===== src/rtl/jtcop_mcu_mbox_pkg.sv =====
// jtcop_mcu_mbox_pkg: strobe bit indices and channel-index width helper for the MCU mailbox
package jtcop_mcu_mbox_pkg;
  localparam int RD_HI = 0;
  localparam int RD_LO = 1;
  localparam int WR_LO = 2;
  localparam int WR_HI = 3;
  localparam int NSTB = 4;
  function automatic int chw(input int n);
    return n > 1 ? $clog2(n) : 1;
  endfunction
endpackage


===== src/rtl/jtcop_mcu_mbox_if.sv =====
// jtcop_mcu_mbox_if: main-CPU and MCU side signals of the mailbox
interface jtcop_mcu_mbox_if import jtcop_mcu_mbox_pkg::*; #(parameter int NCH = 2);
  localparam int CHW = chw(NCH);
  logic [NCH-1:0] cpu_sel;
  logic           cpu_rnw;
  logic [1:0]     cpu_dsn;
  logic [15:0]    cpu_dout;
  logic [15:0]    cpu_din;
  logic           cpu_irqn;
  logic [CHW-1:0] mcu_ch;
  logic [7:0]     mcu_p0o;
  logic [7:0]     mcu_p0i;
  logic           mcu_rd_hi;
  logic           mcu_rd_lo;
  logic           mcu_wr_lo;
  logic           mcu_wr_hi;
  logic           mcu_int_en;
  logic           mcu_intn;
  logic [NCH-1:0] pending;
  modport master(
    output cpu_sel, cpu_rnw, cpu_dsn, cpu_dout, mcu_ch, mcu_p0o,
           mcu_rd_hi, mcu_rd_lo, mcu_wr_lo, mcu_wr_hi, mcu_int_en,
    input  cpu_din, cpu_irqn, mcu_p0i, mcu_intn, pending
  );
  modport slave(
    input  cpu_sel, cpu_rnw, cpu_dsn, cpu_dout, mcu_ch, mcu_p0o,
           mcu_rd_hi, mcu_rd_lo, mcu_wr_lo, mcu_wr_hi, mcu_int_en,
    output cpu_din, cpu_irqn, mcu_p0i, mcu_intn, pending
  );
endinterface


===== src/rtl/jtcop_mcu_mbox_edge.sv =====
// jtcop_mcu_mbox_edge: rising-edge detector whose history follows the input through reset, so held lines stay silent
module jtcop_mcu_mbox_edge #(parameter int W = 1) (
  input  logic         clk,
  input  logic         rst,
  input  logic [W-1:0] d,
  output logic [W-1:0] ev
);
  logic [W-1:0] q;
  always_ff @(posedge clk) q <= d;
  assign ev = d & ~q & {W{~rst}};
endmodule


===== src/rtl/jtcop_mcu_mbox.sv =====
// jtcop_mcu_mbox: multi-channel 16-bit mailbox between the 68000 main CPU and the i8751 MCU
module jtcop_mcu_mbox import jtcop_mcu_mbox_pkg::*; #(
  parameter int NCH       = 2,
  parameter int IRQ_MODE  = 0,
  parameter int IRQ_CH    = 0,
  parameter int CLR_ON_LO = 1
) (
  input logic             clk,
  input logic             rst,
  jtcop_mcu_mbox_if.slave bus
);
  localparam int CHW = chw(NCH);
  logic [NCH-1:0]       sel_ev, pend, pend_nx;
  logic [NSTB-1:0]      stb, stb_ev;
  logic [NCH-1:0][15:0] tx, tx_nx, rx, rx_nx;
  logic [15:0]          din, din_nx;
  logic [7:0]           p0i, p0i_nx;
  logic                 intl, int_nx, irqn, irqn_nx, clr, cpu_wr;
  assign stb[RD_HI] = bus.mcu_rd_hi;
  assign stb[RD_LO] = bus.mcu_rd_lo;
  assign stb[WR_LO] = bus.mcu_wr_lo;
  assign stb[WR_HI] = bus.mcu_wr_hi;
  jtcop_mcu_mbox_edge #(.W(NCH))  u_sel (.clk(clk), .rst(rst), .d(bus.cpu_sel), .ev(sel_ev));
  jtcop_mcu_mbox_edge #(.W(NSTB)) u_stb (.clk(clk), .rst(rst), .d(stb), .ev(stb_ev));
  assign clr    = CLR_ON_LO != 0 ? stb_ev[RD_LO] : stb_ev[RD_HI];
  assign cpu_wr = |sel_ev & ~bus.cpu_rnw;
  // MCU side is applied before the CPU write so a same-cycle CPU write wins over the clearing read
  always_comb begin
    tx_nx   = tx;
    rx_nx   = rx;
    pend_nx = pend;
    din_nx  = din;
    p0i_nx  = stb_ev[RD_HI] | stb_ev[RD_LO] ? 8'hff : p0i;
    irqn_nx = sel_ev[IRQ_CH] & bus.cpu_rnw ? 1'b1 : irqn;
    for (int k = NCH - 1; k >= 0; k--) begin
      if (bus.cpu_sel[k]) din_nx = rx[k];
      if (bus.mcu_ch == CHW'(k)) begin
        if (stb_ev[RD_LO]) p0i_nx = tx[k][7:0];
        else if (stb_ev[RD_HI]) p0i_nx = tx[k][15:8];
        if (clr) pend_nx[k] = 1'b0;
        if (stb_ev[WR_LO]) rx_nx[k][7:0] = bus.mcu_p0o;
        if (stb_ev[WR_HI]) rx_nx[k][15:8] = bus.mcu_p0o;
      end
      if (sel_ev[k] & ~bus.cpu_rnw) begin
        if (!bus.cpu_dsn[1]) tx_nx[k][15:8] = bus.cpu_dout[15:8];
        if (!bus.cpu_dsn[0]) tx_nx[k][7:0] = bus.cpu_dout[7:0];
        pend_nx[k] = 1'b1;
      end
    end
    if (IRQ_MODE != 0 && stb_ev[WR_HI] && bus.mcu_ch == CHW'(IRQ_CH)) irqn_nx = 1'b0;
    int_nx = (intl | cpu_wr) & bus.mcu_int_en & |pend_nx;
  end
  always_ff @(posedge clk) begin
    if (rst) begin
      tx   <= '0;
      rx   <= '0;
      pend <= '0;
      din  <= '0;
      p0i  <= '0;
      intl <= 1'b0;
      irqn <= 1'b1;
    end else begin
      tx   <= tx_nx;
      rx   <= rx_nx;
      pend <= pend_nx;
      din  <= din_nx;
      p0i  <= p0i_nx;
      intl <= int_nx;
      irqn <= irqn_nx;
    end
  end
  assign bus.cpu_din  = din;
  assign bus.mcu_p0i  = p0i;
  assign bus.pending  = pend;
  assign bus.cpu_irqn = irqn;
  assign bus.mcu_intn = ~(intl & bus.mcu_int_en);
endmodule


===== src/flat_wrapper.sv =====
// flat-port wrapper written by rule: the top's interface ports become plain ports
module jtcop_mcu_mbox_flat import jtcop_mcu_mbox_pkg::*;
#(
  parameter int NCH       = 2,
  parameter int IRQ_MODE  = 0,
  parameter int IRQ_CH    = 0,
  parameter int CLR_ON_LO = 1
)
  (clk, rst, bus_cpu_sel, bus_cpu_rnw, bus_cpu_dsn, bus_cpu_dout, bus_mcu_ch, bus_mcu_p0o, bus_mcu_rd_hi, bus_mcu_rd_lo, bus_mcu_wr_lo, bus_mcu_wr_hi, bus_mcu_int_en, bus_cpu_din, bus_cpu_irqn, bus_mcu_p0i, bus_mcu_intn, bus_pending);
  jtcop_mcu_mbox_if #(.NCH(NCH)) bus_i ();
  input logic clk;
  input logic rst;
  input wire logic [$bits(bus_i.cpu_sel)-1:0] bus_cpu_sel;
  input wire logic [$bits(bus_i.cpu_rnw)-1:0] bus_cpu_rnw;
  input wire logic [$bits(bus_i.cpu_dsn)-1:0] bus_cpu_dsn;
  input wire logic [$bits(bus_i.cpu_dout)-1:0] bus_cpu_dout;
  input wire logic [$bits(bus_i.mcu_ch)-1:0] bus_mcu_ch;
  input wire logic [$bits(bus_i.mcu_p0o)-1:0] bus_mcu_p0o;
  input wire logic [$bits(bus_i.mcu_rd_hi)-1:0] bus_mcu_rd_hi;
  input wire logic [$bits(bus_i.mcu_rd_lo)-1:0] bus_mcu_rd_lo;
  input wire logic [$bits(bus_i.mcu_wr_lo)-1:0] bus_mcu_wr_lo;
  input wire logic [$bits(bus_i.mcu_wr_hi)-1:0] bus_mcu_wr_hi;
  input wire logic [$bits(bus_i.mcu_int_en)-1:0] bus_mcu_int_en;
  output wire logic [$bits(bus_i.cpu_din)-1:0] bus_cpu_din;
  output wire logic [$bits(bus_i.cpu_irqn)-1:0] bus_cpu_irqn;
  output wire logic [$bits(bus_i.mcu_p0i)-1:0] bus_mcu_p0i;
  output wire logic [$bits(bus_i.mcu_intn)-1:0] bus_mcu_intn;
  output wire logic [$bits(bus_i.pending)-1:0] bus_pending;
  assign bus_i.cpu_sel = bus_cpu_sel;
  assign bus_i.cpu_rnw = bus_cpu_rnw;
  assign bus_i.cpu_dsn = bus_cpu_dsn;
  assign bus_i.cpu_dout = bus_cpu_dout;
  assign bus_i.mcu_ch = bus_mcu_ch;
  assign bus_i.mcu_p0o = bus_mcu_p0o;
  assign bus_i.mcu_rd_hi = bus_mcu_rd_hi;
  assign bus_i.mcu_rd_lo = bus_mcu_rd_lo;
  assign bus_i.mcu_wr_lo = bus_mcu_wr_lo;
  assign bus_i.mcu_wr_hi = bus_mcu_wr_hi;
  assign bus_i.mcu_int_en = bus_mcu_int_en;
  assign bus_cpu_din = bus_i.cpu_din;
  assign bus_cpu_irqn = bus_i.cpu_irqn;
  assign bus_mcu_p0i = bus_i.mcu_p0i;
  assign bus_mcu_intn = bus_i.mcu_intn;
  assign bus_pending = bus_i.pending;
  jtcop_mcu_mbox #(.NCH(NCH), .IRQ_MODE(IRQ_MODE), .IRQ_CH(IRQ_CH), .CLR_ON_LO(CLR_ON_LO)) u_core (.clk(clk), .rst(rst), .bus(bus_i));
endmodule

===== config.mk =====
export PLATFORM = asap7
export DESIGN_NAME = jtcop_mcu_mbox_flat
export DESIGN_NICKNAME = d
export VERILOG_FILES = /design/src/rtl/jtcop_mcu_mbox_pkg.sv /design/src/rtl/jtcop_mcu_mbox_if.sv /design/src/rtl/jtcop_mcu_mbox_edge.sv /design/src/rtl/jtcop_mcu_mbox.sv /design/src/flat_wrapper.sv
export SDC_FILE = /design/constraint.sdc
export NUM_CORES = 1
export LEC_CHECK = 0
export ABC_AREA = 1
export BUFFER_PORTS_ARGS = -buffer_cell BUFx2_ASAP7_75t_R
export CORE_UTILIZATION = 50
export CORNER = WC
export CTS_CLUSTER_SIZE = 25
export DETAILED_ROUTE_END_ITERATION = 6
export PLACE_DENSITY = 0.74
export SYNTH_ARGS = -nofsm -noshare
export SYNTH_HDL_FRONTEND = slang
export SYNTH_SLANG_ARGS = --single-unit

===== constraint.sdc =====
# times in ps, capacitances in fF
create_clock -name clk -period 680 [get_ports clk]
set_clock_uncertainty 5 [all_clocks]
set_input_delay 68 -clock clk [delete_from_list [all_inputs] [get_ports clk]]
set_output_delay 68 -clock clk [all_outputs]
set_load 1 [all_outputs]

; ---- Yosys cells after proc, flatten, opt, wreduce, memory -nomap -nowiden
; Cells that the tools add are included.
[classes]
addsub = 0
n_mul = 0
div = 0
n_lt_le_gt_ge = 0
eq_ne = 0
shift = 0
n_mux = 15
bitwise_logic = 20
reduce_logical = 11
[op_table]
columns = operator, count
row1 = 8-bit two-way mux, 7
row2 = 16-bit two-way mux, 2
row3 = 2-bit AND reduction, 8
row4 = 4-bit bitwise AND, 2
row5 = 1-bit bitwise AND, 6
row6 = 1-bit two-way mux, 6
row7 = 1-bit inverter, 6
row8 = 2-bit bitwise AND, 2
row9 = 4-bit inverter, 1
row10 = 2-bit OR reduction, 2
row11 = 2-bit inverter, 1
row12 = 1-bit bitwise OR, 2
row13 = 2-bit nonzero test, 1
[totals]
regBits = 97
latch_bits = 0
mem_bits_rw = 0
rom_bits = 0
inputBits = 37
word_cells = 60
mem_count = 0

; ---- Depth between registers and ports, before layout
; Gate-level depths: netlist of the first run.
[depth]
depth_word = 11
mapped_depth = 7

; ---- Cells and area by module
; From an unflattened synthesis of the first run, not the netlist that was laid out.
[hier_totals]
hier_cells = 538
hier_area_um2 = 72.929
[modules_own_cells]
columns = module, instances, cells_per_inst, area_per_inst_um2
row1 = jtcop_mcu_mbox, 1, 520, 70.130
row2 = jtcop_mcu_mbox_edge at u_core.u_stb, 1, 12, 1.866
row3 = jtcop_mcu_mbox_edge at u_core.u_sel, 1, 6, 0.933

; ---- Worst setup path before layout of the first run
; OpenSTA, ideal clock, no wires.
[synth_path]
path_kind = input -> register
startpoint = in bus_cpu_sel[0]
endpoint = reg u_core.tx[13] (netlist name)
setup_ps = 28.2
arrival_ps = 280.7
path_slack_ps = 366.1
path_stages = 6
n_path_buf = 2
path_cell_list = BUFx3 AND2x2 NAND3x2 BUFx6f AOI21x1 OA21x2
[synth_between]
elab_chain_cells = 4
[synth_lines]
columns = item, line
row1 = from (decl), flat_wrapper.sv:13  ; input wire logic [$bits(bus_i.cpu_sel)-1:0] bus_cpu_sel;
row2 = 2-bit bitwise AND (2 in series), jtcop_mcu_mbox_edge.sv:10  ; assign ev = d & ~q & {W{~rst}};
row3 = 1-bit bitwise AND, jtcop_mcu_mbox.sv:44  ; if (sel_ev[k] & ~bus.cpu_rnw) begin
row4 = 2-bit AND reduction (no line), n/a
row5 = to (signal assigned), jtcop_mcu_mbox.sv:63  ; tx <= tx_nx;
row6 = to (decl), jtcop_mcu_mbox.sv:15  ; logic [NCH-1:0][15:0] tx, tx_nx, rx, rx_nx;
; No other way between the ends.
; A chain may end at the register's enable or synchronous reset.

; ---- Worst setup path in the final report of the first run
[layout_path]
startpoint = in bus_mcu_ch
endpoint = reg u_core.p0i[7], in the netlist u_core.bus.mcu_p0i[7]
[layout_between]
elab_chain_cells = 4
[layout_lines]
columns = item, line
row1 = from (decl), flat_wrapper.sv:17  ; input wire logic [$bits(bus_i.mcu_ch)-1:0] bus_mcu_ch;
row2 = 8-bit two-way mux, jtcop_mcu_mbox.sv:37  ; if (bus.mcu_ch == CHW'(k)) begin
row3 = 8-bit two-way mux, jtcop_mcu_mbox.sv:39  ; else if (stb_ev[RD_HI]) p0i_nx = tx[k][15:8];
row4 = 8-bit two-way mux, jtcop_mcu_mbox.sv:38  ; if (stb_ev[RD_LO]) p0i_nx = tx[k][7:0];
row5 = 8-bit two-way mux *, jtcop_mcu_mbox.sv:37
row6 = to (signal assigned), jtcop_mcu_mbox.sv:67  ; p0i <= p0i_nx;
row7 = to (decl), jtcop_mcu_mbox.sv:17  ; logic [7:0] p0i, p0i_nx;
; Every way passes the cells marked *; elsewhere a longest branch is shown, timed or not.

==> reports/qor.csv, run 1 <==
metric,value,unit
layout_min_cycle_time,349,ps
cts-root-buf,BUFx4,
start_util,51.7,%
startpoint,bus_mcu_ch,
cp_top_family,buffers and inverters,
path_cells,BUFx2 > INVx2 > NOR2x1 > NOR2x1 > AOI21x1 > NAND2x1 > AOI21x1,
place_congestion,0.521,
final_cell_mix,"NAND2x1, DFFHQNx1, BUFx2",
num_antenna_cells,0,
hold_start,bus_mcu_p0o[6],
grt_overflow,0,
syn_to_final_growth,11.1,%
dr_total_vias,4304,
peakVddDrop,1.20,mV
critical_path_buf_inv_count,2,
clk_latency,96,ps
p_leak,932,nW
power_density,3150,nW/um2
setup_violations,0,
synth_area,68.1,um2
status,finished clean,
fp-row-count,42,
ys_ff_latch,97,
relSlewSlack,24.4,%
min_period_over_period,51.4,%
wl_per_cell,1.68,um
postCtsSetupBuffers,0,
yosys_warnings,1,
final_util,57.5,%
firstDrtPassIters,2,
first_iter_violations,72,
rsz0062_at_grt,false,
maxCapViolCount,0,
io_buffers,63,
cp_data_arrival_time,410,ps
clock_path_buffers,2,
via_per_inst,6.38,
finalHoldViolations,0,
drc,0,
max_clock_freq,2860,MHz
path_clk_slew,41,ps
placedCellCount,634,
grt_use_total,8.01,%
dieArea,187,um2
cp_data_required_time,741,ps
crit_cells,7,
min_path_type,input pin to flop,
r2r_cells,5,
seq_area_frac_synth,41.5,%
synth_nets,549,
cts_buffers,9,
setup_slack,331,ps
grt_pass1_wl,1880,um
post-dp-hpwl,808,um
ctsHoldBuffers,22,
finalWirelength,1130,um
avgSynthCellArea,0.133,um2
cts_resized,0,
worstMarginPinSlew,242,ps
grt_pass1_vias,4102,
final_common_cell,NAND2x1,
end_kind,flop,
htreeDepth,3,
finalMaxSlewViolations,0,
fin_cells,675,
slowest_delay,121,ps
postRouteAntennaNets,0,
die_w,13.7,um
core_area,132,um2
dpl_worst_slack,228,ps
setup_tns,0,ps
synth_cell_type_count,22,
nets,624,
grt_max_degree,37,
min_delay_path_depth,3,
crit_path_max_fanout,20,
path_class,input pin to flop,
r2r_start,u_core.u_stb.q[1],
ios,65,
drive_above_1_share,26.7,%
die_h,13.7,um
cts_sinks,97,
cts_tree,built,
syn_inst,512,
critPathLaunchType,input pin,
crit_slowest_cell,INVx2,
[report_power, final]
part           total (mW)  switching (mW)  internal, mW
clock              0.0657          0.0422        0.0235
combinational      0.0323          0.0198        0.0118
sequential          0.140         0.00212         0.138
total               0.238          0.0641         0.173
[cell type report]
| class | instances | area (um2) |
|---|---|---|
| Tap cell | 84 | 2.45 |
| Clock buffer | 12 | 1.14 |
| Multi-Input combinational cell | 322 | 33.9 |
| Timing Repair Buffer | 92 | 6.75 |
| Sequential cell | 97 | 28.3 |
| Clock inverter | 3 | 0.219 |
| Inverter | 64 | 2.86 |
| Tie cell | 1 | 0.0437 |
| Fill cell | 685 | 56.0 |
[worst register-to-register path, delay by kind of cell (launching register included)]
kind               cells  stage delay (ps)
DFF                    1               91
AOI/OAI and AO/OA      2               51
and+or+nand+nor        3              162
[logic make-up after synthesis]
family / synth area share, %
compound gates: 27.1
simple gates: 22.7
buf+inv: 8.60
flops: 41.5
other cells: 0.0642
[state kept, by name, summed over array words and instances, names as in the netlist]
signal,cells
u_core.bus.cpu_din,16
u_core.u_sel.q,2
u_core.bus.pending,2
u_core.rx,32
u_core.bus.mcu_p0i,8
u_core.tx,32
u_core.u_stb.q,4
u_core.intl,1
[metal layers]
| layer | global-route usage (%) | up-vias | wire (um) |
|---|---|---|---|
| M7 | 0 | - | 0 |
| M6 | 0 | 0 | 0 |
| M5 | 3.82 | 0 | 58 |
| M4 | 2.26 | 48 | 77 |
| M3 | 14.9 | 171 | 509 |
| M2 | 18.5 | 2314 | 487 |
| M1 | - | 1771 | - |
[through the flow]
stage	cell area [um2]	total power [mW]	hold slack, ps
after floorplan	68.1	0.170	47.0
after global placement	72.4	0.176	74.2
after detailed placement	72.4	0.176	74.4
after CTS	75.4	0.239	0.0790
after global routing	75.7	0.245	0.614
final	75.7	0.238	8.83
[synth_stat cells (all sizes together)]
library cell  number  area [um2]
AND2              11        1.25
AO21               3       0.262
BUF               28        3.02
NAND2             98        8.57
OA21              32        3.27
NOR2              48        4.32
NAND3              4        1.17
AOI21             67        7.81
AND3               2       0.175
OAI21             41        4.78
DFFHQN            97        28.3
AO22               1       0.131
TIEHI              1      0.0437
AOI22             15        2.19
INV               64        2.84
[worst paths after layout]
check | endpoint | slack, ps
setup reg to reg | u_core.intl | 351
hold / removal | u_core.rx[22] | 9
hold reg to reg | u_core.bus.cpu_din[3] | 91
setup / recovery | u_core.bus.mcu_p0i[7] | 331
Note: power is estimated with default switching activity, not from simulation.
==> run 2, diff against run 1 <==
PLACE_DENSITY = 0.77   (was 0.74)
clock period = 320 ps   (was 680 ps; I/O delays follow)
==> run 2 against run 1 <==
Effect of this change: clock-buffer cell count up 3; final area up 6.0%; critical path depth down 1; highest routed layer unchanged; sequential share of layout area down 2.1 points; combinational power up 140%; setup slack worse by 300 ps; die area unchanged.
==> reports/qor.csv, run 2 (same netlist as run 1, synthesis figures left out) <==
metric,value,unit,change
status,finished clean,,
finalWirelength,1160,um,+2.1%
cp_data_arrival_time,380,ps,-30 ps
dieArea,187,um2,unchanged
wl_m3,560,um,+10%
final_cell_mix,"BUFx2, NAND2x1, DFFHQNx1",,
worstMarginPinSlew,162,ps,-79.9 ps
via_per_inst,6.18,,-3.1%
layout_min_cycle_time,294,ps,
critPathLaunchType,flop,,
drc,0,,unchanged
p_int,0.393,mW,+130%
nets,677,,+8.5%
placedCellCount,641,,+1.1%
htreeDepth,3,,unchanged
slowest_delay,86,ps,-36 ps
fin_cells,729,,+8.0%
p_sw_share,25.9,%,-1.1 points
grt_use_total,8.19,%,+0.18 points
path_cells,NAND2x1 > INVx1 > OAI21x1 > NAND2x1 > NAND2x1 > AOI21x1,,
ios,65,,unchanged
rsz0062_at_grt,false,,
comb_power_share,14.5,%,+0.9 points
power_frac_seq,55.9,%,-2.9 points
p_leak,1000,nW,+7.3%
cts_tree,built,,
firstDrtPassIters,2,,unchanged
post-dp-hpwl,812,um,+0.49%
regArea,28.3,um2,unchanged
wl_per_cell,1.59,um,-5.4%
cts-root-buf,BUFx4,,
fp-row-count,42,,unchanged
multi_input_area,33.9,um2,unchanged
wl_m4,90,um,+17%
relSlewSlack,49.3,%,+25 points
cp_top_family,simple AND/OR/NAND/NOR gates,,
critical_path_buf_inv_count,1,,-1
core_area,132,um2,unchanged
power_density,6640,nW/um2,+110%
maxCapViolCount,0,,unchanged
syn_to_final_growth,17.7,%,
power_switching,0.138,mW,+110%
drive_above_1_share,32.9,%,+6.1 points
clock_path_buffers,2,,unchanged
crit_slowest_cell,DFFHQNx1,,
wl_m2,459,um,-5.7%
r2r_start,u_core.u_stb.q[0],,
cpMostUsedCell,NAND2x1,,
setup_tns,0,ps,unchanged
min_path_type,input pin to flop,,
finalHoldViolations,0,,unchanged
postRouteAntennaNets,0,,unchanged
final_util,60.9,%,+3.4 points
clk_latency,95,ps,about the same
fill_cells,663,,-3.2%
clockPowerShare,29.7,%,+2.1 points
grt_pass1_vias,4412,,+7.6%
min_period_over_period,91.9,%,
die_h,13.7,um,unchanged
final_common_cell,BUFx2,,
end_kind,flop,,
cts_buffers,9,,unchanged
hold_start,bus_mcu_p0o[2],,
path_class,flop to flop,,
place_congestion,0.525,,+0.73%
start_util,51.7,%,unchanged
grt_max_degree,32,,-14%
io_buffers,63,,unchanged
peakVddDrop,2.60,mV,+120%
max_clock_freq,3400,MHz,
dr_total_vias,4502,,+4.6%
startpoint,u_core.u_stb.q[0],,
num_antenna_cells,0,,unchanged
cts_sinks,97,,unchanged
cp_data_required_time,406,ps,-335 ps
grt_overflow,0,,unchanged
crit_path_max_fanout,8,,-60%
grt_pass1_wl,1950,um,+3.7%
finalMaxSlewViolations,0,,unchanged
cts_resized,0,,unchanged
path_clk_slew,43,ps,about the same
die_w,13.7,um,unchanged
postCtsSetupBuffers,0,,unchanged
setup_violations,0,,unchanged
first_iter_violations,21,,-71%
## run 2: cell types whose count changed in the layout (fill, tap and decap cells not counted), sizes merged
cell / delta
BUF: +56
INV: -2
## run 2: metrics by stage
step | instance area, um2 | total power, mW | setup slack, ps | hold WS (ps)
final | 80.2 | 0.532 | 25.9 | 4.68
after CTS | 80.2 | 0.534 | 26.1 | 1.66
after detailed placement | 73.2 | 0.375 | 17.3 | 39.1
after floorplan | 68.1 | 0.360 | 10.6 | 11.0
after global placement | 73.2 | 0.374 | 20.0 | 38.4
after global routing | 80.2 | 0.547 | 10.2 | 0.344
## run 2: repair_timing
action	in CTS	in global routing
endpoints found under the hold margin	72	0
setup endpoints to repair	0	0
hold buffers	72	0
## run 2: layout make-up
type | instances | area share [%]
multi-input combinational | 322 | 42.3
sequential | 97 | 35.3
timing repair buffer | 145 | 13.6
inverter | 64 | 3.56
tap | 84 | 3.06
clock buffer | 15 | 2.02
clock inverter | 1 | 0.0909
tie | 1 | 0.0546
## run 2: worst register-to-register path, stage delays in order, from the launching register on
cell and delay [ps]:
DFFHQNx1 86, NAND2x1 35, INVx1 21, OAI21x1 68, NAND2x1 33, NAND2x1 26
AOI21x1 16
## run 2: power by group through the flow
| stage | logic [mW] | registers (mW) | clock network [mW] |
|---|---|---|---|
| final | 0.0770 | 0.297 | 0.158 |
| after global routing | 0.0813 | 0.298 | 0.168 |
| after CTS | 0.0773 | 0.297 | 0.159 |
| after detailed placement | 0.0657 | 0.309 | 0 |
| after global placement | 0.0651 | 0.309 | 0 |
| after floorplan | 0.0510 | 0.309 | 0 |
## run 2: routing by layer
layer	track usage (%)	share of wire, %
M3	16.1	48
M5	3.18	3.9
M2	18.5	40
M6	0	0
M7	0	0
M4	2.33	7.8
## run 2: path summary, 6_finish.rpt
check | slack (ps) | cells past startpoint | endpoint
max | 26 | 6 | u_core.bus.mcu_p0i[7]
min | 5 | 4 | u_core.rx[18]
max reg2reg | 26 | 6 | u_core.bus.mcu_p0i[7]
min reg2reg | 91 | 3 | u_core.bus.cpu_din[3]
